This design was run with a modified .lib file in place of the original IHP SG13G2 PDK's. Gate delays, capacitances and power were changed (see the excerpt below), so these are not the results of the original IHP SG13G2. The PDK's .lef, .gds and wire RC files are unchanged.

<file path="config.mk">
export PLATFORM = ihp-sg13g2
export DESIGN_NAME = cache_control_flat
export DESIGN_NICKNAME = d
export VERILOG_FILES = /design/src/rtl/cache_control_if.sv /design/src/rtl/cache_control.sv /design/src/flat_wrapper.sv
export SDC_FILE = /design/constraint.sdc
export NUM_CORES = 1
export LEC_CHECK = 0
export ABC_AREA = 1
export ABC_CLOCK_PERIOD_IN_PS = 1400
export BUFFER_PORTS_ARGS = -buffer_cell sg13g2_buf_2
export CORE_ASPECT_RATIO = 0.5
export CORE_MARGIN = 20
export CORE_UTILIZATION = 35
export CTS_CLUSTER_SIZE = 8
export DETAILED_ROUTE_END_ITERATION = 8
export LIB_FILES = /design/modified/sg13g2_stdcell_typ_1p20V_25C.lib
export PLACE_DENSITY = 0.58
export SLEW_MARGIN = 40
export SYNTH_ARGS = -nofsm -noshare
export SYNTH_HDL_FRONTEND = slang
export SYNTH_SLANG_ARGS = --single-unit
</file>
<file path="constraint.sdc">
create_clock -name clk -period 1.4 [get_ports clk]
set_input_delay 0.07 -clock clk [delete_from_list [all_inputs] [get_ports clk]]
set_output_delay 0.07 -clock clk [all_outputs]
set_load 0.05 [all_outputs]
</file>
<file path="src/rtl/cache_control_if.sv">
// CPU request, storage-array and physical-memory signals of the direct-mapped cache controller.
// The controller uses the slave view; the CPU/array/memory side uses the master view.
interface cache_control_if #(
   parameter int s_offset = 5,
   parameter int s_index  = 3,
   parameter int s_tag    = 24
);
   logic               mem_read;
   logic               mem_write;
   logic [31:0]        mem_address;
   logic               mem_resp;
   logic [s_tag-1:0]   tag_out;
   logic               valid_out;
   logic               dirty_out;
   logic [s_index-1:0] array_index;
   logic               tag_load;
   logic               valid_load;
   logic               dirty_load;
   logic               data_load;
   logic               valid_in;
   logic               dirty_in;
   logic [s_tag-1:0]   tag_in;
   logic               data_sel;
   logic               pmem_read;
   logic               pmem_write;
   logic [31:0]        pmem_address;
   logic               pmem_resp;

   modport slave (
      input  mem_read, mem_write, mem_address, tag_out, valid_out, dirty_out, pmem_resp,
      output mem_resp, array_index, tag_load, valid_load, dirty_load, data_load,
             valid_in, dirty_in, tag_in, data_sel, pmem_read, pmem_write, pmem_address
   );

   modport master (
      output mem_read, mem_write, mem_address, tag_out, valid_out, dirty_out, pmem_resp,
      input  mem_resp, array_index, tag_load, valid_load, dirty_load, data_load,
             valid_in, dirty_in, tag_in, data_sel, pmem_read, pmem_write, pmem_address
   );
endinterface

</file>
<file path="src/rtl/cache_control.sv">
// Direct-mapped write-back cache controller: tag compare, dirty-line writeback and line fill,
// driving the metadata/data array controls and the physical-memory port.
module cache_control #(
   parameter int s_offset = 5,
   parameter int s_index  = 3,
   parameter int s_tag    = 24
) (
   input  logic           clk,
   input  logic           rst_n,
   cache_control_if.slave bus
);

   typedef enum logic [1:0] {IDLE, COMPARE, WRITEBACK, FILL} state_t;

   state_t             state, state_next;
   logic [s_tag-1:0]   tag_q;
   logic [s_index-1:0] idx_q;
   logic               write_q;

   logic [s_tag-1:0]   cpu_tag;
   logic [s_index-1:0] cpu_idx;
   logic               cpu_req;
   logic               hit;
   logic               addr_unused;

   assign cpu_tag     = bus.mem_address[31 -: s_tag];
   assign cpu_idx     = bus.mem_address[s_offset +: s_index];
   assign cpu_req     = bus.mem_read | bus.mem_write;
   assign hit         = bus.valid_out && (bus.tag_out == tag_q);
   assign addr_unused = &{1'b0, bus.mem_address[s_offset-1:0]};

   always_ff @(posedge clk or negedge rst_n) begin
      if (!rst_n) begin
         state   <= IDLE;
         tag_q   <= '0;
         idx_q   <= '0;
         write_q <= 1'b0;
      end else begin
         state <= state_next;
         // Request is captured once; CPU-side changes are ignored until mem_resp.
         if (state == IDLE && cpu_req) begin
            tag_q   <= cpu_tag;
            idx_q   <= cpu_idx;
            write_q <= bus.mem_write;
         end
      end
   end

   always_comb begin
      state_next       = state;
      bus.mem_resp     = 1'b0;
      bus.array_index  = idx_q;
      bus.tag_load     = 1'b0;
      bus.valid_load   = 1'b0;
      bus.dirty_load   = 1'b0;
      bus.data_load    = 1'b0;
      bus.valid_in     = 1'b0;
      bus.dirty_in     = 1'b0;
      bus.tag_in       = '0;
      bus.data_sel     = 1'b0;
      bus.pmem_read    = 1'b0;
      bus.pmem_write   = 1'b0;
      bus.pmem_address = '0;

      case (state)
         IDLE: begin
            // The index follows the CPU so the arrays are already addressed when COMPARE starts.
            bus.array_index = rst_n ? cpu_idx : '0;
            if (cpu_req) state_next = COMPARE;
         end
         COMPARE: begin
            if (hit) begin
               bus.mem_resp = 1'b1;
               if (write_q) begin
                  bus.data_load  = 1'b1;
                  bus.dirty_load = 1'b1;
                  bus.dirty_in   = 1'b1;
               end
               state_next = IDLE;
            end else if (bus.valid_out && bus.dirty_out) begin
               state_next = WRITEBACK;
            end else begin
               state_next = FILL;
            end
         end
         WRITEBACK: begin
            bus.pmem_write   = 1'b1;
            bus.pmem_address = {bus.tag_out, idx_q, {s_offset{1'b0}}};
            if (bus.pmem_resp) begin
               bus.dirty_load = 1'b1;
               state_next     = FILL;
            end
         end
         FILL: begin
            bus.pmem_read    = 1'b1;
            bus.pmem_address = {tag_q, idx_q, {s_offset{1'b0}}};
            if (bus.pmem_resp) begin
               bus.data_load  = 1'b1;
               bus.data_sel   = 1'b1;
               bus.tag_load   = 1'b1;
               bus.tag_in     = tag_q;
               bus.valid_load = 1'b1;
               bus.valid_in   = 1'b1;
               bus.dirty_load = 1'b1;
               state_next     = COMPARE;
            end
         end
         default: state_next = IDLE;
      endcase
   end

endmodule

</file>
<file path="src/flat_wrapper.sv">
// flat-port wrapper written by rule: the top's interface ports become plain ports
module cache_control_flat 
#(
   parameter int s_offset = 5,
   parameter int s_index  = 3,
   parameter int s_tag    = 24
)
  (clk, rst_n, bus_mem_read, bus_mem_write, bus_mem_address, bus_tag_out, bus_valid_out, bus_dirty_out, bus_pmem_resp, bus_mem_resp, bus_array_index, bus_tag_load, bus_valid_load, bus_dirty_load, bus_data_load, bus_valid_in, bus_dirty_in, bus_tag_in, bus_data_sel, bus_pmem_read, bus_pmem_write, bus_pmem_address);
  cache_control_if #(.s_offset(s_offset), .s_index(s_index), .s_tag(s_tag)) bus_i ();
  input  logic clk;
  input  logic rst_n;
  input wire logic [$bits(bus_i.mem_read)-1:0] bus_mem_read;
  input wire logic [$bits(bus_i.mem_write)-1:0] bus_mem_write;
  input wire logic [$bits(bus_i.mem_address)-1:0] bus_mem_address;
  input wire logic [$bits(bus_i.tag_out)-1:0] bus_tag_out;
  input wire logic [$bits(bus_i.valid_out)-1:0] bus_valid_out;
  input wire logic [$bits(bus_i.dirty_out)-1:0] bus_dirty_out;
  input wire logic [$bits(bus_i.pmem_resp)-1:0] bus_pmem_resp;
  output wire logic [$bits(bus_i.mem_resp)-1:0] bus_mem_resp;
  output wire logic [$bits(bus_i.array_index)-1:0] bus_array_index;
  output wire logic [$bits(bus_i.tag_load)-1:0] bus_tag_load;
  output wire logic [$bits(bus_i.valid_load)-1:0] bus_valid_load;
  output wire logic [$bits(bus_i.dirty_load)-1:0] bus_dirty_load;
  output wire logic [$bits(bus_i.data_load)-1:0] bus_data_load;
  output wire logic [$bits(bus_i.valid_in)-1:0] bus_valid_in;
  output wire logic [$bits(bus_i.dirty_in)-1:0] bus_dirty_in;
  output wire logic [$bits(bus_i.tag_in)-1:0] bus_tag_in;
  output wire logic [$bits(bus_i.data_sel)-1:0] bus_data_sel;
  output wire logic [$bits(bus_i.pmem_read)-1:0] bus_pmem_read;
  output wire logic [$bits(bus_i.pmem_write)-1:0] bus_pmem_write;
  output wire logic [$bits(bus_i.pmem_address)-1:0] bus_pmem_address;
  assign bus_i.mem_read = bus_mem_read;
  assign bus_i.mem_write = bus_mem_write;
  assign bus_i.mem_address = bus_mem_address;
  assign bus_i.tag_out = bus_tag_out;
  assign bus_i.valid_out = bus_valid_out;
  assign bus_i.dirty_out = bus_dirty_out;
  assign bus_i.pmem_resp = bus_pmem_resp;
  assign bus_mem_resp = bus_i.mem_resp;
  assign bus_array_index = bus_i.array_index;
  assign bus_tag_load = bus_i.tag_load;
  assign bus_valid_load = bus_i.valid_load;
  assign bus_dirty_load = bus_i.dirty_load;
  assign bus_data_load = bus_i.data_load;
  assign bus_valid_in = bus_i.valid_in;
  assign bus_dirty_in = bus_i.dirty_in;
  assign bus_tag_in = bus_i.tag_in;
  assign bus_data_sel = bus_i.data_sel;
  assign bus_pmem_read = bus_i.pmem_read;
  assign bus_pmem_write = bus_i.pmem_write;
  assign bus_pmem_address = bus_i.pmem_address;
  cache_control #(.s_offset(s_offset), .s_index(s_index), .s_tag(s_tag)) u_core (.clk(clk), .rst_n(rst_n), .bus(bus_i));
endmodule
</file>
<file path="ihp-sg13g2_excerpts/config.mk">
# Some lines of ihp-sg13g2/config.mk
# The design's config.mk overrides what is set with ?=.
export DONT_USE_CELLS += \
sg13g2_lgcp_1 \
sg13g2_sighold \
sg13g2_slgcp_1 \
sg13g2_dfrbp_2
export CORE_MARGIN ?= 17.5
export PLACE_DENSITY ?= 0.65
export MIN_ROUTING_LAYER    ?= Metal2
export MAX_ROUTING_LAYER    ?= Metal5
</file>
<file path="ihp-sg13g2_excerpts/tech.lef">
# Some lines of ihp-sg13g2/lef/sg13g2_tech.lef
LAYER Metal2
  TYPE ROUTING ;
  DIRECTION VERTICAL ;
  PITCH 0.48 ;
  WIDTH 0.20 ;
END Metal2
LAYER Metal3
  TYPE ROUTING ;
  DIRECTION HORIZONTAL ;
  PITCH 0.42 ;
  WIDTH 0.20 ;
END Metal3
LAYER Metal4
  TYPE ROUTING ;
  DIRECTION VERTICAL ;
  PITCH 0.48 ;
  WIDTH 0.20 ;
END Metal4
LAYER Metal5
  TYPE ROUTING ;
  DIRECTION HORIZONTAL ;
  PITCH 0.42 ;
  WIDTH 0.20 ;
END Metal5
# Some lines of ihp-sg13g2/lef/sg13g2_stdcell.lef
SITE CoreSite
  CLASS CORE ;
  SIZE 0.48 BY 3.78 ;
END CoreSite
</file>
<file path="ihp-sg13g2_excerpts/setRC.tcl">
# Some lines of ihp-sg13g2/setRC.tcl
# kohm/um and pF/um, for estimates until the routed wires are extracted.
set_layer_rc -layer Metal2 -resistance 2.53519E-03 -capacitance 1.69121E-04
set_layer_rc -layer Metal3 -resistance 1.54329E-03 -capacitance 1.82832E-04
set_layer_rc -layer Metal4 -resistance 6.31424E-04 -capacitance 1.66454E-04
set_layer_rc -layer Metal5 -resistance 6.84051E-04 -capacitance 8.57431E-05
set_wire_rc -signal -resistance 2.07259E-03 -capacitance 1.73072E-04
set_wire_rc -clock -resistance 2.48603E-03 -capacitance 1.44812E-04
</file>
<file path="ihp-sg13g2_excerpts/modified/cells.lib">
/* modified .lib (not the original values) */
/* An excerpt, not the whole library; the values are the modified ones that the flow read. It holds,
   for a selection of cell families, the type with the most total area after synthesis of the first
   run. Some cells of the worst setup path after synthesis of the first run are included. Delay
   tables are given for some arcs of that path, cut to the rows and columns near its slews and
   loads. The other tables are samples, cut to their first index points. Other cells, attributes and
   tables are omitted. */
/* /design/modified/sg13g2_stdcell_typ_1p20V_25C.lib (modified) */
library (sg13g2_stdcell_typ_1p20V_25C) {
  delay_model : table_lookup;
  capacitive_load_unit (1,pf);
  leakage_power_unit : "1pW";
  time_unit : "1ns";
  voltage_unit : "1V";
  input_threshold_pct_fall : 50;
  input_threshold_pct_rise : 50;
  nom_voltage : 1.2;
  output_threshold_pct_fall : 50;
  output_threshold_pct_rise : 50;
  slew_lower_threshold_pct_fall : 20;
  slew_lower_threshold_pct_rise : 20;
  slew_upper_threshold_pct_fall : 80;
  slew_upper_threshold_pct_rise : 80;
  power_lut_template (POWER_7x7ds1) {
    variable_1 : input_transition_time;
    variable_2 : total_output_net_capacitance;
  }
  lu_table_template (TIMING_DELAY_7x7ds1) {
    variable_1 : input_net_transition;
    variable_2 : total_output_net_capacitance;
  }
  power_lut_template (passive_POWER_7x1ds1) {
    variable_1 : input_transition_time;
  }
  cell (sg13g2_a22oi_1) {
    area : 10.8486;
    cell_leakage_power : 184.69;
    pin (Y) {
      direction : "output";
      function : "!((A1*A2)+(B1*B2))";
      timing () {
        related_pin : "A1";
        timing_sense : negative_unate;
        timing_type : combinational;
        cell_rise (TIMING_DELAY_7x7ds1) {
          index_1 ("0.0186, 0.0966");
          index_2 ("0.001, 0.0234");
          values ( \
            "0.0643496, 0.220804", \
            "0.0976133, 0.260439" \
          );
        }
      }
    }
    pin (A1) {
      direction : "input";
      capacitance : 0.00366226;
      rise_capacitance : 0.00363507;
      fall_capacitance : 0.00368945;
    }
    pin (A2) {
      direction : "input";
      capacitance : 0.00365291;
      rise_capacitance : 0.00371353;
      fall_capacitance : 0.00359231;
    }
    pin (B1) {
      direction : "input";
      capacitance : 0.00358469;
      rise_capacitance : 0.00374656;
      fall_capacitance : 0.00342283;
    }
    pin (B2) {
      direction : "input";
      capacitance : 0.00355816;
      rise_capacitance : 0.00363297;
      fall_capacitance : 0.00348336;
    }
  }
  cell (sg13g2_and2_1) {
    area : 9.072;
    cell_leakage_power : 108.712;
    pin (X) {
      direction : "output";
      function : "(A*B)";
      timing () {
        related_pin : "A";
        timing_sense : positive_unate;
        timing_type : combinational;
        cell_rise (TIMING_DELAY_7x7ds1) {
          index_1 ("0.0186, 0.0966");
          index_2 ("0.001, 0.0234, 0.039");
          values ( \
            "0.0676235, 0.137784, 0.182361", \
            "0.100457, 0.17161, 0.216109" \
          );
        }
      }
    }
    pin (A) {
      direction : "input";
      capacitance : 0.00259341;
      rise_capacitance : 0.00259526;
      fall_capacitance : 0.00259155;
    }
    pin (B) {
      direction : "input";
      capacitance : 0.00258684;
      rise_capacitance : 0.00264129;
      fall_capacitance : 0.00253239;
    }
  }
  cell (sg13g2_buf_1) {
    area : 7.2576;
    cell_leakage_power : 100.388;
    pin (X) {
      direction : "output";
      function : "A";
    }
    pin (A) {
      direction : "input";
      capacitance : 0.00258026;
      rise_capacitance : 0.00261371;
      fall_capacitance : 0.00254682;
    }
  }
  cell (sg13g2_buf_2) {
    area : 9.072;
    pin (X) {
      direction : "output";
      function : "A";
      timing () {
        related_pin : "A";
        timing_sense : positive_unate;
        timing_type : combinational;
        cell_fall (TIMING_DELAY_7x7ds1) {
          index_1 ("0.0966, 0.174, 0.3294");
          index_2 ("0.001, 0.0468");
          values ( \
            "0.0944088, 0.155345", \
            "0.117547, 0.18033", \
            "0.150189, 0.217587" \
          );
        }
      }
    }
    pin (A) {
      direction : "input";
      capacitance : 0.00298596;
      rise_capacitance : 0.00303582;
      fall_capacitance : 0.00293609;
    }
  }
  cell (sg13g2_dfrbpq_1) {
    area : 48.9888;
    cell_leakage_power : 479.885;
    pin (Q) {
      direction : "output";
      function : "IQ";
      timing () {
        related_pin : "CLK";
        timing_sense : non_unate;
        timing_type : rising_edge;
        cell_rise (TIMING_DELAY_7x7ds1) {
          index_1 ("0.0186, 0.0966");
          index_2 ("0.001, 0.0234, 0.039");
          values ( \
            "0.131302, 0.186107, 0.222492", \
            "0.162862, 0.21815, 0.254633" \
          );
        }
      }
    }
    pin (CLK) {
      direction : "input";
      capacitance : 0.00238192;
      rise_capacitance : 0.00255364;
      fall_capacitance : 0.00218159;
      internal_power () {
        rise_power (passive_POWER_7x1ds1) {
          index_1 ("0.0186, 0.0966");
          values ( \
            "0.00740136, 0.00714254" \
          );
        }
      }
    }
    pin (D) {
      direction : "input";
      capacitance : 0.00122087;
      rise_capacitance : 0.0012122;
      fall_capacitance : 0.00122956;
    }
    pin (RESET_B) {
      direction : "input";
      capacitance : 0.00437453;
      rise_capacitance : 0.00438307;
      fall_capacitance : 0.00436741;
    }
    ff (IQ,IQN) {
      clear : "RESET_B'";
      clocked_on : "CLK";
      next_state : "D";
    }
  }
  cell (sg13g2_inv_1) {
    area : 5.4432;
    cell_leakage_power : 49.1425;
    pin (Y) {
      direction : "output";
      function : "!(A)";
      timing () {
        related_pin : "A";
        timing_sense : negative_unate;
        timing_type : combinational;
        cell_fall (TIMING_DELAY_7x7ds1) {
          index_1 ("0.0186, 0.0966");
          index_2 ("0.001, 0.0234");
          values ( \
            "0.0218722, 0.079363", \
            "0.0436526, 0.129635" \
          );
        }
      }
    }
    pin (A) {
      direction : "input";
      capacitance : 0.00275275;
      rise_capacitance : 0.00280243;
      fall_capacitance : 0.00270308;
    }
  }
  cell (sg13g2_inv_2) {
    area : 7.2576;
    pin (Y) {
      direction : "output";
      function : "!(A)";
      timing () {
        related_pin : "A";
        timing_sense : negative_unate;
        timing_type : combinational;
        cell_fall (TIMING_DELAY_7x7ds1) {
          index_1 ("0.0186, 0.0966, 0.174, 0.3294, 0.6408");
          index_2 ("0.001, 0.0468");
          values ( \
            "0.0190331, 0.0788336", \
            "0.0376399, 0.128974", \
            "0.0472584, 0.166309", \
            "0.0593261, 0.222064", \
            "0.075676, 0.304458" \
          );
        }
      }
    }
    pin (A) {
      direction : "input";
      capacitance : 0.00544788;
      rise_capacitance : 0.00554534;
      fall_capacitance : 0.00535042;
    }
  }
  cell (sg13g2_mux2_1) {
    area : 18.144;
    cell_leakage_power : 216.778;
    pin (X) {
      direction : "output";
      function : "(!S*A0)+(S*A1)";
      timing () {
        related_pin : "A0";
        timing_sense : positive_unate;
        timing_type : combinational;
        cell_rise (TIMING_DELAY_7x7ds1) {
          index_1 ("0.0186, 0.0966, 0.174");
          index_2 ("0.001, 0.0234");
          values ( \
            "0.0707639, 0.134018", \
            "0.102573, 0.166126", \
            "0.12422, 0.188572" \
          );
        }
      }
      internal_power () {
        related_pin : "S";
        rise_power (POWER_7x7ds1) {
          index_1 ("0.0186, 0.0966");
          index_2 ("0.001, 0.0234");
          values ( \
            "0.010166, 0.0105923", \
            "0.0100637, 0.0104683" \
          );
        }
      }
    }
    pin (A0) {
      direction : "input";
      capacitance : 0.0030308;
      rise_capacitance : 0.00307708;
      fall_capacitance : 0.00298451;
    }
    pin (A1) {
      direction : "input";
      capacitance : 0.00314422;
      rise_capacitance : 0.00319032;
      fall_capacitance : 0.00309813;
    }
    pin (S) {
      direction : "input";
      capacitance : 0.00550484;
      rise_capacitance : 0.00555528;
      fall_capacitance : 0.00545439;
    }
  }
  cell (sg13g2_nand2_1) {
    area : 7.2576;
    cell_leakage_power : 66.6214;
    pin (Y) {
      direction : "output";
      function : "!(A*B)";
      timing () {
        related_pin : "A";
        timing_sense : negative_unate;
        timing_type : combinational;
        cell_rise (TIMING_DELAY_7x7ds1) {
          index_1 ("0.0186, 0.0966, 0.174");
          index_2 ("0.001, 0.0234");
          values ( \
            "0.0288519, 0.110313", \
            "0.0555061, 0.164482", \
            "0.0688077, 0.207401" \
          );
        }
      }
    }
    pin (A) {
      direction : "input";
      capacitance : 0.00328996;
      rise_capacitance : 0.00333751;
      fall_capacitance : 0.00324241;
    }
    pin (B) {
      direction : "input";
      capacitance : 0.00339506;
      rise_capacitance : 0.00352947;
      fall_capacitance : 0.00326063;
    }
  }
  cell (sg13g2_nor2_1) {
    area : 7.2576;
    cell_leakage_power : 53.071;
    pin (Y) {
      direction : "output";
      function : "!(A+B)";
      timing () {
        related_pin : "A";
        timing_sense : negative_unate;
        timing_type : combinational;
        cell_rise (TIMING_DELAY_7x7ds1) {
          index_1 ("0.0186, 0.0966");
          index_2 ("0.001, 0.0234");
          values ( \
            "0.0423674, 0.174646", \
            "0.0662667, 0.20608" \
          );
        }
      }
      timing () {
        related_pin : "B";
        timing_sense : negative_unate;
        timing_type : combinational;
        cell_rise (TIMING_DELAY_7x7ds1) {
          index_1 ("0.0186, 0.0966, 0.174");
          index_2 ("0.039, 0.0648, 0.108, 0.18");
          values ( \
            "0.260557, 0.410245, 0.660982, 1.07842", \
            "0.296315, 0.44658, 0.697739, 1.11566", \
            "0.331208, 0.481401, 0.732496, 1.1514" \
          );
        }
      }
      internal_power () {
        related_pin : "B";
        rise_power (POWER_7x7ds1) {
          index_1 ("0.0186, 0.0966");
          index_2 ("0.001, 0.0234");
          values ( \
            "0.0015888, 0.00188597", \
            "0.00152947, 0.00170581" \
          );
        }
      }
    }
    pin (A) {
      direction : "input";
      capacitance : 0.00273661;
      rise_capacitance : 0.00271096;
      fall_capacitance : 0.00276226;
    }
    pin (B) {
      direction : "input";
      capacitance : 0.00262715;
      rise_capacitance : 0.00269349;
      fall_capacitance : 0.00256081;
    }
  }
  cell (sg13g2_tielo) {
    area : 7.2576;
    cell_leakage_power : 59.5834;
    pin (L_LO) {
      direction : "output";
      function : "0";
    }
  }
  cell (sg13g2_xor2_1) {
    area : 14.5152;
    cell_leakage_power : 208.843;
    pin (X) {
      direction : "output";
      function : "(A^B)";
      timing () {
        related_pin : "A";
        timing_sense : non_unate;
        timing_type : combinational;
        cell_rise (TIMING_DELAY_7x7ds1) {
          index_1 ("0.0186, 0.0966, 0.174");
          index_2 ("0.001, 0.0234");
          values ( \
            "0.0452192, 0.146814", \
            "0.0672515, 0.172301", \
            "0.0807345, 0.193755" \
          );
        }
      }
    }
    pin (A) {
      direction : "input";
      capacitance : 0.00683687;
      rise_capacitance : 0.00691824;
      fall_capacitance : 0.00675549;
    }
    pin (B) {
      direction : "input";
      capacitance : 0.00611138;
      rise_capacitance : 0.00620796;
      fall_capacitance : 0.0060148;
    }
  }
}
</file>
# results with the modified .lib
---- Yosys cells after proc, flatten, opt, wreduce, memory -nomap -nowiden ----
Cells that the tools add are included.
Widths: inputs -> output; s select.
word-level totals
  output and inout port bits .............. 69
  input port bits ......................... 63
  logic and storage cells ................. 40
  register bits after elaboration ......... 30
cells by class
  multiplexer cells ....................... 22
  bitwise logic cells ..................... 1
  equality and inequality tests ........... 7
  reductions and logical operators ........ 6
operators with widths
  cell                number
  $pmux 32 s2         1
  $mux 24             2
  $eq 24x24->1        1
  $mux 1              10
  $mux 2              4
  $pmux 2 s4          1
  $mux 3              2
  $eq 2x2->1 const B  2
  $ne 2x2->1 const B  2
  $pmux 1 s2          2
  $logic_and 1x1->1   3
  $reduce_and 3->1    1
  $eq 2x1->1 const B  1
  $logic_not 2->1     1
  $ne 2x1->1 const B  1
  $reduce_or 2->1     1
  $or 1x1->1          1

---- Logic depth before layout (Yosys ltp) ----
Gate-level depths: netlist of the first run.
  word-level depth ........................ 4
  mapped depth ............................ 12
  gate-level depth less buffers ........... 12

---- Worst setup path after synthesis of the first run ----
No wires, ideal clock.
  kind .................................... reg-to-output
  from .................................... reg u_core.state[1]
  to ...................................... out bus_tag_in[19]
  required time ........................... 1.330 ns
  path buffers ............................ 1
  data arrival time ....................... 1.395 ns
  setup slack ............................. -0.065 ns
  stages on the path, launching flop included .. 8
  path through ............................ dfrbpq_1 -> inv_2 -> nor2_1 -> inv_1 -> nor2_1 -> inv_2 -> buf_2 -> nor2b_1
on the way
  longest elaborated chain between the ends .. 2
ends and longest elaborated chain
  element                 RTL line             text
  start, declared         cache_control.sv:15  state_t state, state_next;
  start signal, assigned  cache_control.sv:39  state <= state_next;
  $eq 2x2->1              cache_control.sv:65  case (state)
  $mux 24                 cache_control.sv:65
  end, declared           flat_wrapper.sv:27   output wire logic [$bits(bus_i.tag_in)-1:0] bus_tag_in;
Every way passes these cells.

---- Worst setup path after layout of the first run ----
  from .................................... reg u_core.tag_q[1]
  to ...................................... out bus_dirty_in
on the way
  longest elaborated chain between the ends .. 4
ends and longest elaborated chain
  element                 RTL line             text
  start, declared         cache_control.sv:16  logic [s_tag-1:0] tag_q;
  start signal, assigned  cache_control.sv:42  tag_q <= cpu_tag;
  $eq 24x24->1            cache_control.sv:29  assign hit = bus.valid_out && (bus.tag_out == tag_q);
  $logic_and 1x1->1       cache_control.sv:29
  $mux 1                  cache_control.sv:72  if (hit) begin
  $mux 1                  cache_control.sv:65
  end, declared           flat_wrapper.sv:26   output wire logic [$bits(bus_i.dirty_in)-1:0] bus_dirty_in;
Every way passes these cells.

---- Use of the excerpt's cells after synthesis of the first run ----
cells by type
  cell type                      number  area (sq um)
  dfrbpq_1                       30      1,469.7
  nor2_1                         77      558.8
  mux2_1                         24      435.5
  a22oi_1                        25      271.2
  inv_1                          48      261.3
  inv_2                          20      145.2
  nand2_1                        16      116.1
  xor2_1                         7       101.6
  buf_1                          12      87.1
  buf_2                          3       27.2
  and2_1                         2       18.1
  tielo                          1       7.3
  types not in the excerpt (12)  87      939.9
  all cells                      352     4,438.9

---- Slew, load and delay along the worst setup path after synthesis of the first run ----
No wires, ideal clock.
start of the path
  kind .................................... reg-to-output
  launch clock arrival .................... 0.0000 ns
arcs
  cell type  pins      edges         input transition (ns)  load capacitance (pF)  arc delay (ns)
  dfrbpq_1   CLK to Q  rise to rise  0.0000                 0.0164                 0.1613
  inv_2      A to Y    rise to fall  0.0639                 0.0181                 0.0591
  nor2_1     A to Y    fall to rise  0.0450                 0.0055                 0.0776
  inv_1      A to Y    rise to fall  0.0667                 0.0046                 0.0473
  nor2_1     B to Y    fall to rise  0.0326                 0.0661                 0.4243
  inv_2      A to Y    rise to fall  0.5556                 0.0181                 0.1501
  buf_2      A to X    fall to fall  0.1220                 0.0256                 0.1351
  nor2b_1    A to Y    fall to rise  0.0522                 0.0500                 0.3402
at the end point
  data arrival time ....................... 1.3949 ns
  required time ........................... 1.3300 ns
  setup slack ............................. -0.0649 ns

# results with the modified .lib
==> results.yml, run 1 <==
grt:
  grt_overflow: 0
  grt_pass1_wl_um: 18450
  grt_pass1_vias: 2725
  grt.total_usage_pct: 6.966
  largest_net_degree_at_the_start_of_global_routing: 9
  antenna_found_initial: 0
yosys:
  ys_types: 24
  syn_area_mm2: 0.004440
  synth-seq-area-share_pct: 33.11
  synth_area_per_cell_um2: 12.61
  ys_ff_latch: 30
  synth_flop_cell: "dfrbpq_1"
  synthCells: 352
  yosysWarnings: 1
setup_path:
  ff2ff_path_depth: 10
  critPathArrivalTime_ns: 1.25
  critical_path_class: "reg2out"
  worstPathRequired_ns: 1.33
  timing.reg2reg.setup_slack_ns: 0.26
  r2r_end: "u_core.state[0]$_DFFE_PN0P_"
  setup.worst_path.start_class: "flop"
  worst_setup_path_end_kind: "output pin"
  crit-reg2reg-launch: "u_core.tag_q[1]$_DFFE_PN0P_"
  crit_path_max_fo: 4
hold_path:
  hold_path_end: "u_core.tag_q[20]$_DFFE_PN0P_"
  worstHoldStart: "bus_mem_address[28]"
  min_delay_path_depth: 2
  worstHoldPathType: "in2reg"
cts:
  clock_path_buffers: 2
  numClockSinks: 30
  tritoncts_clock_tree: "done"
  clk_slew_on_worst_s_h_paths_ns: 0.02
  clk-insertion-delay-late_ns: 0.17
  cts_root_buffer: "buf_8"
  htree_num_levels: 3
  cts_hold_buffers: 0
  clock_buffer_count_from_cts: 9
placed_design:
  place.detailed.hpwl_um: 10430
  io_buffers: 121
  gp_routability_congestion: 0.5330
die:
  floorplan.core_area_mm2: 0.01201
  core.rowCount: 20
  floorplan.tapcells: 0
  initial_utilization_pct: 36.96
  die-width_um: 199.3
  die_area_mm2: 0.02384
  ports_placed_on_the_boundary: 132
  die_h_um: 119.6
sta:
  fanout_violations: 0
  setup_viol: 0
  final.setup.tns_ns: 0
  final_worst_path_period_need_ns: 1.319
  min_period_over_period_pct: 94.21
  fmaxAchievable_mhz: 758.2
  grt_setup_unrepaired: "true"
  timing.hold.ws_ns: 0.07085
  final_hold_viol_count: 0
  timing.max_slew.rel_slack_pct: 90.19
  clock-skew-final_ns: 0.001707
  final-max-slew-violation-count: 0
  worst_pin_slew_ns: 0.2461
finish:
  filler_cell_count: 767
  leading_cell_type_in_the_layout_fill_and_taps_excluded: "buf_2"
  final_layout_size_suffix_gt1_share_pct: 47.60
  footprint_of_the_multi_input_gates_mm2: 0.002451
  antennaDiodeCount: 0
  final_cell_mix: "buf_2, nor2_1, inv_1"
  sequential_cell_area_mm2: 0.001493
  nNetsFinal: 563
  area_growth_pct: 36.78
power_and_ir_drop:
  clock_power_share_pct: 10.3
  seq_power_share_pct: 25.5
  power_w: 0.005916
  intPower_w: 0.002719
  power.switching_fraction_pct: 54.03
  power.static_leakage_nw: 399.8
  power_density_relative_to_cell_area_mw_per_mm2: 974.2
  switching_power_w: 0.003197
  worst_voltage_drop_across_the_vdd_grid_mv: 12.91
  pwr-share-comb_pct: 64.2
routing:
  vias_per_cell: 4.848
  post-route-drc-count: 0
  drt_first_pass_iters: 4
  detail-route-antenna-nets: 0
  num_vias: 2424
  drt-initial-drc-count: 53
  wl_per_cell_um: 24.68
  wl_um: 12340
status:
  status: "finished, final reports clean"
run:
  max-cap-violations: 0
[power by group through the flow]
stage / registers, W / clock network [W] / logic (W)
5_1_grt: 0.00156 / 0.000654 / 0.00411
6_report: 0.00151 / 0.000612 / 0.00380
4_1_cts: 0.00148 / 0.000620 / 0.00372
2_1_floorplan: 0.00140 / 0 / 0.00275
3_3_place_gp: 0.00149 / 0 / 0.00369
3_5_place_dp: 0.00149 / 0 / 0.00371
[through the flow]
| stage | setup WS, ns | instances | utilization, % | instance area, µm² |
|---|---|---|---|---|
| finish | 0.08108 | 500 | 50.56 | 6073 |
| global route | -0.04716 | 500 | 50.56 | 6073 |
| CTS | 0.008110 | 494 | 48.70 | 5850 |
| detailed placement | 0.1416 | 483 | 46.78 | 5619 |
| global placement | 0.1709 | 483 | 46.78 | 5619 |
| floorplan | 0.1251 | 356 | - | 4473 |
[repair_timing]
item	4_1_cts	5_1_grt
gates cloned	0	0
pin swaps	0	19
setup endpoints to repair	24	40
hold endpoints to repair	0	0
gates resized for setup	1	49
setup buffers	0	6
[layout make-up]
| class | count | share of cell area (%) |
|---|---|---|
| timing repair buffer | 151 | 23.42 |
| sequential | 30 | 24.59 |
| clock buffer | 11 | 3.735 |
| tie | 5 | 0.5975 |
| multi-input combinational | 232 | 40.36 |
| inverter | 71 | 7.290 |
[flip-flops by register name, indices dropped and copies added, names as in the netlist]
register and count:
u_core.state 2, u_core.idx_q 3, u_core.write_q 1, u_core.tag_q 24
[routing by layer]
metal	up-vias	part of all wire (%)	track usage, %	routed length [µm]
Metal2	1027	54	16.62	6674
Metal3	11	45	11.82	5607
Metal4	0	0.48	0	59
Metal5	-	0	0	0
Metal1	1386	-	-	-
[cells by family (layout without fill, tap and decap cells)]
family	Yosys count	after routing	synth area share [%]
buffers and inverters	89	233	14.06
xor gates and xnor gates	8	8	2.616
and+or+nand+nor	168	168	32.70
DFF	30	30	33.11
other	1	5	0.1635
muxes	24	24	9.810
AOI/OAI and AO/OA	32	32	7.541
[how the worst max path moves through the flow]
stage,start,end,depth (start not counted)
2_1_floorplan,u_core.tag_q[21]$_DFFE_PN0P_,bus_dirty_in,8
3_3_place_gp,u_core.state[1]$_DFFE_PN0P_,bus_pmem_address[21],6
3_5_place_dp,u_core.state[1]$_DFFE_PN0P_,bus_pmem_address[15],6
4_1_cts,u_core.state[1]$_DFFE_PN0P_,bus_tag_in[20],8
5_1_grt,u_core.state[1]$_DFFE_PN0P_,bus_pmem_address[10],6
6_report,u_core.tag_q[1]$_DFFE_PN0P_,bus_dirty_in,8
[synthesized netlist by cell type, types with 5 or more instances]
| cell | instances | area (µm²) |
|---|---|---|
| xor2_1 | 7 | 101.6 |
| inv_2 | 20 | 145.2 |
| dfrbpq_1 | 30 | 1470 |
| buf_1 | 12 | 87.09 |
| nor2_2 | 21 | 228.6 |
| a22oi_1 | 25 | 271.2 |
| nor3_1 | 8 | 72.58 |
| nor2_1 | 77 | 558.8 |
| nand2_2 | 6 | 65.32 |
| mux2_1 | 24 | 435.5 |
| a21oi_1 | 7 | 63.50 |
| nor3_2 | 5 | 81.65 |
| inv_1 | 48 | 261.3 |
| nand2_1 | 16 | 116.1 |
| nor2b_1 | 27 | 244.9 |
[critical path: stages, from the launching register on]
cell      delay, ns
dfrbpq_1       0.18
nor2b_1        0.09
nor2_1         0.08
nand2_1        0.09
nor3_2         0.12
nand2_2        0.13
nor3_2         0.14
and2_1         0.15
buf_8          0.10
Power figures use the tool's default switching activity.
==> inputs of run 2 (changes only) <==
--- a/config.mk
+++ b/config.mk
@@ -5,16 +5,17 @@
 export SDC_FILE = /design/constraint.sdc
 export NUM_CORES = 1
 export LEC_CHECK = 0
-export ABC_AREA = 1
 export ABC_CLOCK_PERIOD_IN_PS = 1400
 export BUFFER_PORTS_ARGS = -buffer_cell sg13g2_buf_2
+export CELL_PAD_IN_SITES_DETAIL_PLACEMENT = 0
+export CELL_PAD_IN_SITES_GLOBAL_PLACEMENT = 2
 export CORE_ASPECT_RATIO = 0.5
 export CORE_MARGIN = 20
-export CORE_UTILIZATION = 35
+export CORE_UTILIZATION = 29
 export CTS_CLUSTER_SIZE = 8
 export DETAILED_ROUTE_END_ITERATION = 8
 export LIB_FILES = /design/modified/sg13g2_stdcell_typ_1p20V_25C.lib
-export PLACE_DENSITY = 0.58
+export PLACE_DENSITY = 0.84
 export SLEW_MARGIN = 40
 export SYNTH_ARGS = -nofsm -noshare
 export SYNTH_HDL_FRONTEND = slang
# results with the modified .lib
==> results.yml, run 2 <==
status:
  status: "finished, final reports clean"
yosys:
  yosys.cell_count.top_type: "nand2_1"
  synthCells: 257
  synth-seq-area-share_pct: 38.83
  netlist.area_leader.share_pct: 38.83
  yosysWarnings: 1
  syn_area_mm2: 0.003785
  synth_area_per_cell_um2: 14.73
  post-synth-top-area-cell: "dfrbpq_1"
  synthTopCellsByCount: "nand2_1, dfrbpq_1, and2_1, mux2_1, a21oi_1"
  synth_area_leaders: "dfrbpq_1, mux2_1, nand2_1"
  ys_ff_latch: 30
  synth_flop_cell: "dfrbpq_1"
  ys_types: 26
setup_path:
  setup.worst_path.start_class: "flop"
  crit_path_max_fo: 5
  worstPathRequired_ns: 1.33
  crit-reg2reg-launch: "u_core.state[1]$_DFFE_PN0P_"
  critPathArrivalTime_ns: 1.33
  worst_setup_path_end_kind: "output pin"
  critical_path_class: "reg2out"
  crit_start: "u_core.tag_q[1]$_DFFE_PN0P_"
finish:
  nNetsFinal: 466
  final_core_util_pct: 43.38
  leading_cell_type_in_the_layout_fill_and_taps_excluded: "buf_2"
  final_cells: 403
  filler_cell_count: 787
  reg_top3: "u_core.tag_q: 24 flops, u_core.idx_q: 3 flops, u_core.state: 2 flops"
  regMostFlops: "u_core.tag_q"
  fin_area_mm2: 0.005289
  final_layout_size_suffix_gt1_share_pct: 38.71
  area_growth_pct: 39.74
  final_cell_mix: "buf_2, nand2_1, and2_1"
  max_ffs_per_register: 24
  antennaDiodeCount: 0
power_and_ir_drop:
  power_density_relative_to_cell_area_mw_per_mm2: 1052
  power.static_leakage_nw: 467.9
  power_w: 0.005565
  worst_voltage_drop_across_the_vdd_grid_mv: 8.669
cts:
  clock_path_buffers: 2
  cts_root_buffer: "buf_8"
  numClockSinks: 30
  clock_buffer_count_from_cts: 9
  clk-insertion-delay-late_ns: 0.17
  htree_num_levels: 3
  tritoncts_clock_tree: "done"
  clk_slew_on_worst_s_h_paths_ns: 0.03
die:
  die_h_um: 120.8
  ports_placed_on_the_boundary: 132
  floorplan.tapcells: 0
  die_area_mm2: 0.02434
  core.rowCount: 20
  initial_utilization_pct: 31.04
  floorplan.core_area_mm2: 0.01219
  die-width_um: 201.6
routing:
  wl_metal2_um: 6913
  drt_first_pass_iters: 4
  metal3_wirelength_um: 4824
  post-route-drc-count: 0
  num_vias: 2129
  detail-route-antenna-nets: 0
  drt-initial-drc-count: 67
  metal4_wirelength_um: 59
  vias_per_cell: 5.283
  wl_per_cell_um: 29.27
  wl_um: 11800
sta:
  worst_pin_slew_ns: 0.2622
  grt_setup_unrepaired: "true"
  final_worst_path_period_need_ns: 1.397
  fanout_violations: 0
  setup_viol: 0
  final-max-slew-violation-count: 0
  min_period_over_period_pct: 99.75
  timing.max_slew.rel_slack_pct: 89.54
  final_critical_path_setup_slack_ns: 0.003454
  fmaxAchievable_mhz: 716.1
  final_hold_viol_count: 0
  clock-skew-final_ns: 0.002123
grt:
  largest_net_degree_at_the_start_of_global_routing: 9
  grt_pass1_wl_um: 17280
  grt_overflow: 0
  grt_pass1_vias: 2367
  antenna_found_initial: 0
  grt.total_usage_pct: 6.462
placed_design:
  gp_routability_congestion: 0.5032
  place_area_mm2: 0.004950
  place.detailed.hpwl_um: 9897
  io_buffers: 121
  post-place-ws_ns: 0.09402
  placed_cell_count: 387
hold_path:
  worstHoldStart: "bus_mem_address[25]"
  worstHoldPathType: "in2reg"
run:
  max-cap-violations: 0
-- run 2: worst max-delay path, cell delays in order (launching register included) --
cell and delay (ns):
dfrbpq_1 0.18, nand2b_1 0.11, nand4_1 0.16, nor4_2 0.22
nand3_1 0.13, buf_2 0.11, o21ai_1 0.07, buf_4 0.16
-- run 2: cell families after synthesis --
logic type | after synthesis | synth area share [%]
multiplexers | 27 | 12.99
AO/OA/AOI/OAI | 33 | 8.245
XOR/XNOR | 19 | 7.287
AND/OR/NAND/NOR | 117 | 26.94
other | 1 | 0.1918
flip-flops | 30 | 38.83
buffers and inverters | 30 | 5.513
-- run 2: through the flow --
stage | hold slack, ns | setup TNS (ns)
after floorplan | 0.1515 | 0
after global placement | 0.2423 | 0
after detailed placement | 0.2406 | 0
after CTS | 0.06371 | 0
after global routing | 0.05989 | -0.3341
final | 0.07124 | 0
-- run 2: repair_timing --
item                                    4_1_cts  5_1_grt
gates resized for setup                       7       11
hold buffers                                  0        0
endpoints found under the setup margin       12       23
pin swaps                                     8        6
setup buffers                                 3        2
-- run 2: layer usage --
metal / up-vias / part of all wire [%] / global-route usage, %
Metal1: 1149 / - / -
Metal3: 15 / 41 / 9.459
Metal2: 965 / 59 / 17.35
Metal4: 0 / 0.50 / 0
Metal5: - / 0 / 0
-- run 2: power breakdown --
| part | switching, W | total [W] | internal [W] |
|---|---|---|---|
| Clock | 0.000257 | 0.000612 | 0.000355 |
| Combinational | 0.00242 | 0.00346 | 0.00104 |
| Sequential | 0.000304 | 0.00149 | 0.00119 |
| Total | 0.00298 | 0.00557 | 0.00258 |
-- run 2: path summary, 6_finish.rpt --
kind	endpoint	slack (ns)	cells past startpoint
setup / recovery	bus_dirty_load	0.003	7
hold / removal	u_core.tag_q[17]$_DFFE_PN0P_	0.07	2
setup reg to reg	u_core.tag_q[12]$_DFFE_PN0P_	0.19	5
hold reg to reg	u_core.idx_q[2]$_DFFE_PN0P_	0.27	1
max in group asynchronous	u_core.tag_q[22]$_DFFE_PN0P_	0.73	3
min in group asynchronous	u_core.tag_q[0]$_DFFE_PN0P_	0.12	1
-- run 2: cell type report --
type	count	area [µm²]	area share, %
sequential	30	1481	27.99
multi-input combinational	196	2107	39.83
inverter	8	47.17	0.8919
tie	5	36.29	0.6861
timing repair buffer	153	1392	26.31
clock buffer	11	226.8	4.288
==> inputs of run 3 (changes only) <==
--- a/config.mk
+++ b/config.mk
@@ -6,16 +6,16 @@
 export NUM_CORES = 1
 export LEC_CHECK = 0
 export ABC_CLOCK_PERIOD_IN_PS = 1400
-export BUFFER_PORTS_ARGS = -buffer_cell sg13g2_buf_2
 export CELL_PAD_IN_SITES_DETAIL_PLACEMENT = 0
 export CELL_PAD_IN_SITES_GLOBAL_PLACEMENT = 2
 export CORE_ASPECT_RATIO = 0.5
 export CORE_MARGIN = 20
-export CORE_UTILIZATION = 29
+export CORE_UTILIZATION = 35
 export CTS_CLUSTER_SIZE = 8
 export DETAILED_ROUTE_END_ITERATION = 8
+export DONT_BUFFER_PORTS = 1
 export LIB_FILES = /design/modified/sg13g2_stdcell_typ_1p20V_25C.lib
-export PLACE_DENSITY = 0.84
+export PLACE_DENSITY = 0.75
 export SLEW_MARGIN = 40
 export SYNTH_ARGS = -nofsm -noshare
 export SYNTH_HDL_FRONTEND = slang
# results with the modified .lib
==> results.yml, run 3 (synthesis gave the netlist of run 2 again) <==
status:
  status: "complete, but fails checks"
  violated_checks: "negative setup slack"
sta:
  min_period_over_period_pct: 100.5
  grt_setup_unrepaired: "true"
  timing.hold.ws_ns: 0.01462
  worst_pin_slew_ns: 0.2695
  fanout_violations: 0
  final_worst_path_period_need_ns: 1.407
  timing.max_slew.rel_slack_pct: 89.25
  clock-skew-final_ns: 0.003331
  final_critical_path_setup_slack_ns: -0.006974
  setup_viol: 1
  final-max-slew-violation-count: 0
  final_hold_viol_count: 0
  fmaxAchievable_mhz: 710.7
setup_path:
  crit_chain: "nand2b_1 > nand4_1 > nor4_2 > nand3_1 > buf_2 > o21ai_1 > buf_4"
  cpPeakStageDelay_ns: 0.23
  critical_path.endpoint: "bus_dirty_load"
  timing.critical_path.slowest_stage_cell: "nor4_2"
  critPathArrivalTime_ns: 1.34
  crit_path_max_fo: 5
  timing.critical_path.max_delay_family: "simple AND/OR/NAND/NOR gates"
  ff2ff_path_depth: 5
  worstPathRequired_ns: 1.33
  critical_path_class: "reg2out"
  r2r_end: "u_core.tag_q[11]$_DFFE_PN0P_"
  setup.worst_path.start_class: "flop"
  critical_path.n_buffers_inverters: 2
  timing.reg2reg.setup_slack_ns: 0.23
  crit_cells: 7
  worst_setup_path_end_kind: "output pin"
  crit-reg2reg-launch: "u_core.state[1]$_DFFE_PN0P_"
  crit_start: "u_core.tag_q[6]$_DFFE_PN0P_"
grt:
  antenna_found_initial: 0
  grt_pass1_wl_um: 15960
  grt_pass1_vias: 2090
  grt.total_usage_pct: 7.042
  largest_net_degree_at_the_start_of_global_routing: 11
  grt_overflow: 0
power_and_ir_drop:
  seq_power_share_pct: 25.6
  clock_power_share_pct: 10.8
  intPower_w: 0.002770
  power.switching_fraction_pct: 51.83
  pwr-share-comb_pct: 63.6
  power.static_leakage_nw: 337.8
  power_w: 0.005750
  switching_power_w: 0.002980
  power_density_relative_to_cell_area_mw_per_mm2: 1086
  worst_voltage_drop_across_the_vdd_grid_mv: 12.22
cts:
  clk_slew_on_worst_s_h_paths_ns: 0.02
  clk-insertion-delay-late_ns: 0.17
  clock_path_buffers: 2
  numClockSinks: 30
  cts_root_buffer: "buf_8"
  tritoncts_clock_tree: "done"
  clock_buffer_count_from_cts: 9
  htree_num_levels: 3
die:
  core.rowCount: 18
  die-width_um: 187.1
  floorplan.core_area_mm2: 0.009994
  floorplan.tapcells: 0
  die_area_mm2: 0.02124
  ports_placed_on_the_boundary: 132
  die_h_um: 113.5
  initial_utilization_pct: 37.87
finish:
  max_ffs_per_register: 24
  final_cell_mix: "nand2_1, buf_1, buf_8"
  filler_cell_count: 583
  regMostFlops: "u_core.tag_q"
  antennaDiodeCount: 0
  final_layout_size_suffix_gt1_share_pct: 22.82
  fin_area_mm2: 0.005294
  final_cells: 355
  nNetsFinal: 418
  leading_cell_type_in_the_layout_fill_and_taps_excluded: "nand2_1"
  area_growth_pct: 39.88
  reg_top3: "u_core.tag_q: 24 flops, u_core.idx_q: 3 flops, u_core.state: 2 flops"
routing:
  post-route-drc-count: 0
  wl_um: 11250
  vias_per_cell: 5.530
  num_vias: 1963
  drt-initial-drc-count: 67
  wl_per_cell_um: 31.70
  drt_first_pass_iters: 4
  detail-route-antenna-nets: 0
placed_design:
  place_area_mm2: 0.004783
  post-place-ws_ns: 0.07925
  placed_cell_count: 322
  io_buffers: 0
  place.detailed.hpwl_um: 8982
  gp_routability_congestion: 0.5561
run:
  max-cap-violations: 0
hold_path:
  worstHoldPathType: "in2reg"
==> run 3: metrics by stage <==
stage	setup TNS (ns)	utilization, %
final	-0.006974	52.98
after global routing	-0.3052	52.98
after CTS	0	51.36
after detailed placement	0	47.86
after global placement	0	47.86
after floorplan	0	-
==> run 3: how the worst min path moves through the flow <==
stage | startpoint | end | slack, ns | cells after the start
floorplan | rst_n | u_core.idx_q[0]$_DFFE_PN0P_ | 0.15 | 0
global placement | rst_n | u_core.tag_q[18]$_DFFE_PN0P_ | 0.17 | 0
detailed placement | rst_n | u_core.tag_q[18]$_DFFE_PN0P_ | 0.17 | 0
CTS | bus_mem_address[6] | u_core.idx_q[1]$_DFFE_PN0P_ | 0.001 | 1
global route | bus_mem_address[9] | u_core.tag_q[1]$_DFFE_PN0P_ | 0.0006 | 1
finish | bus_mem_address[22] | u_core.tag_q[14]$_DFFE_PN0P_ | 0.01 | 1
==> run 3: metal layers <==
metal,GRT usage [%],wire length [µm]
Metal5,0,0
Metal3,11.96,5340
Metal4,0,97
Metal2,16.76,5815
==> run 3: repair_timing <==
| action | 4_1_cts | 5_1_grt |
|---|---|---|
| pin swaps | 8 | 4 |
| setup endpoints to repair | 4 | 12 |
| endpoints found under the hold margin | 6 | 5 |
| gates cloned | 0 | 0 |
| hold buffers | 4 | 5 |
| gates resized for setup | 3 | 10 |
| setup buffers | 6 | 5 |
==> run 3: area by class of cell <==
class	instances	area, µm²	share of cell area, %
Multi-Input combinational cell	196	2099	39.65
Sequential cell	30	1477	27.90
Timing Repair Buffer	105	1410	26.63
Clock buffer	11	226.8	4.284
Inverter	8	45.36	0.8568
Tie cell	5	36.29	0.6854
==> run 3: power groups by stage <==
stage	clock network [W]	registers, W	logic (W)
5_1_grt	0.000674	0.00152	0.00392
6_report	0.000622	0.00147	0.00366
4_1_cts	0.000632	0.00148	0.00365
3_3_place_gp	0	0.00145	0.00358
2_1_floorplan	0	0.00140	0.00253
3_5_place_dp	0	0.00148	0.00361
==> run 3: worst register-to-register path, stage by stage (launching register included) <==
cell and delay (ns):
dfrbpq_1 0.16, inv_1 0.11, nand2_1 0.09, nor2_1 0.24
buf_1 0.28, mux2_1 0.20
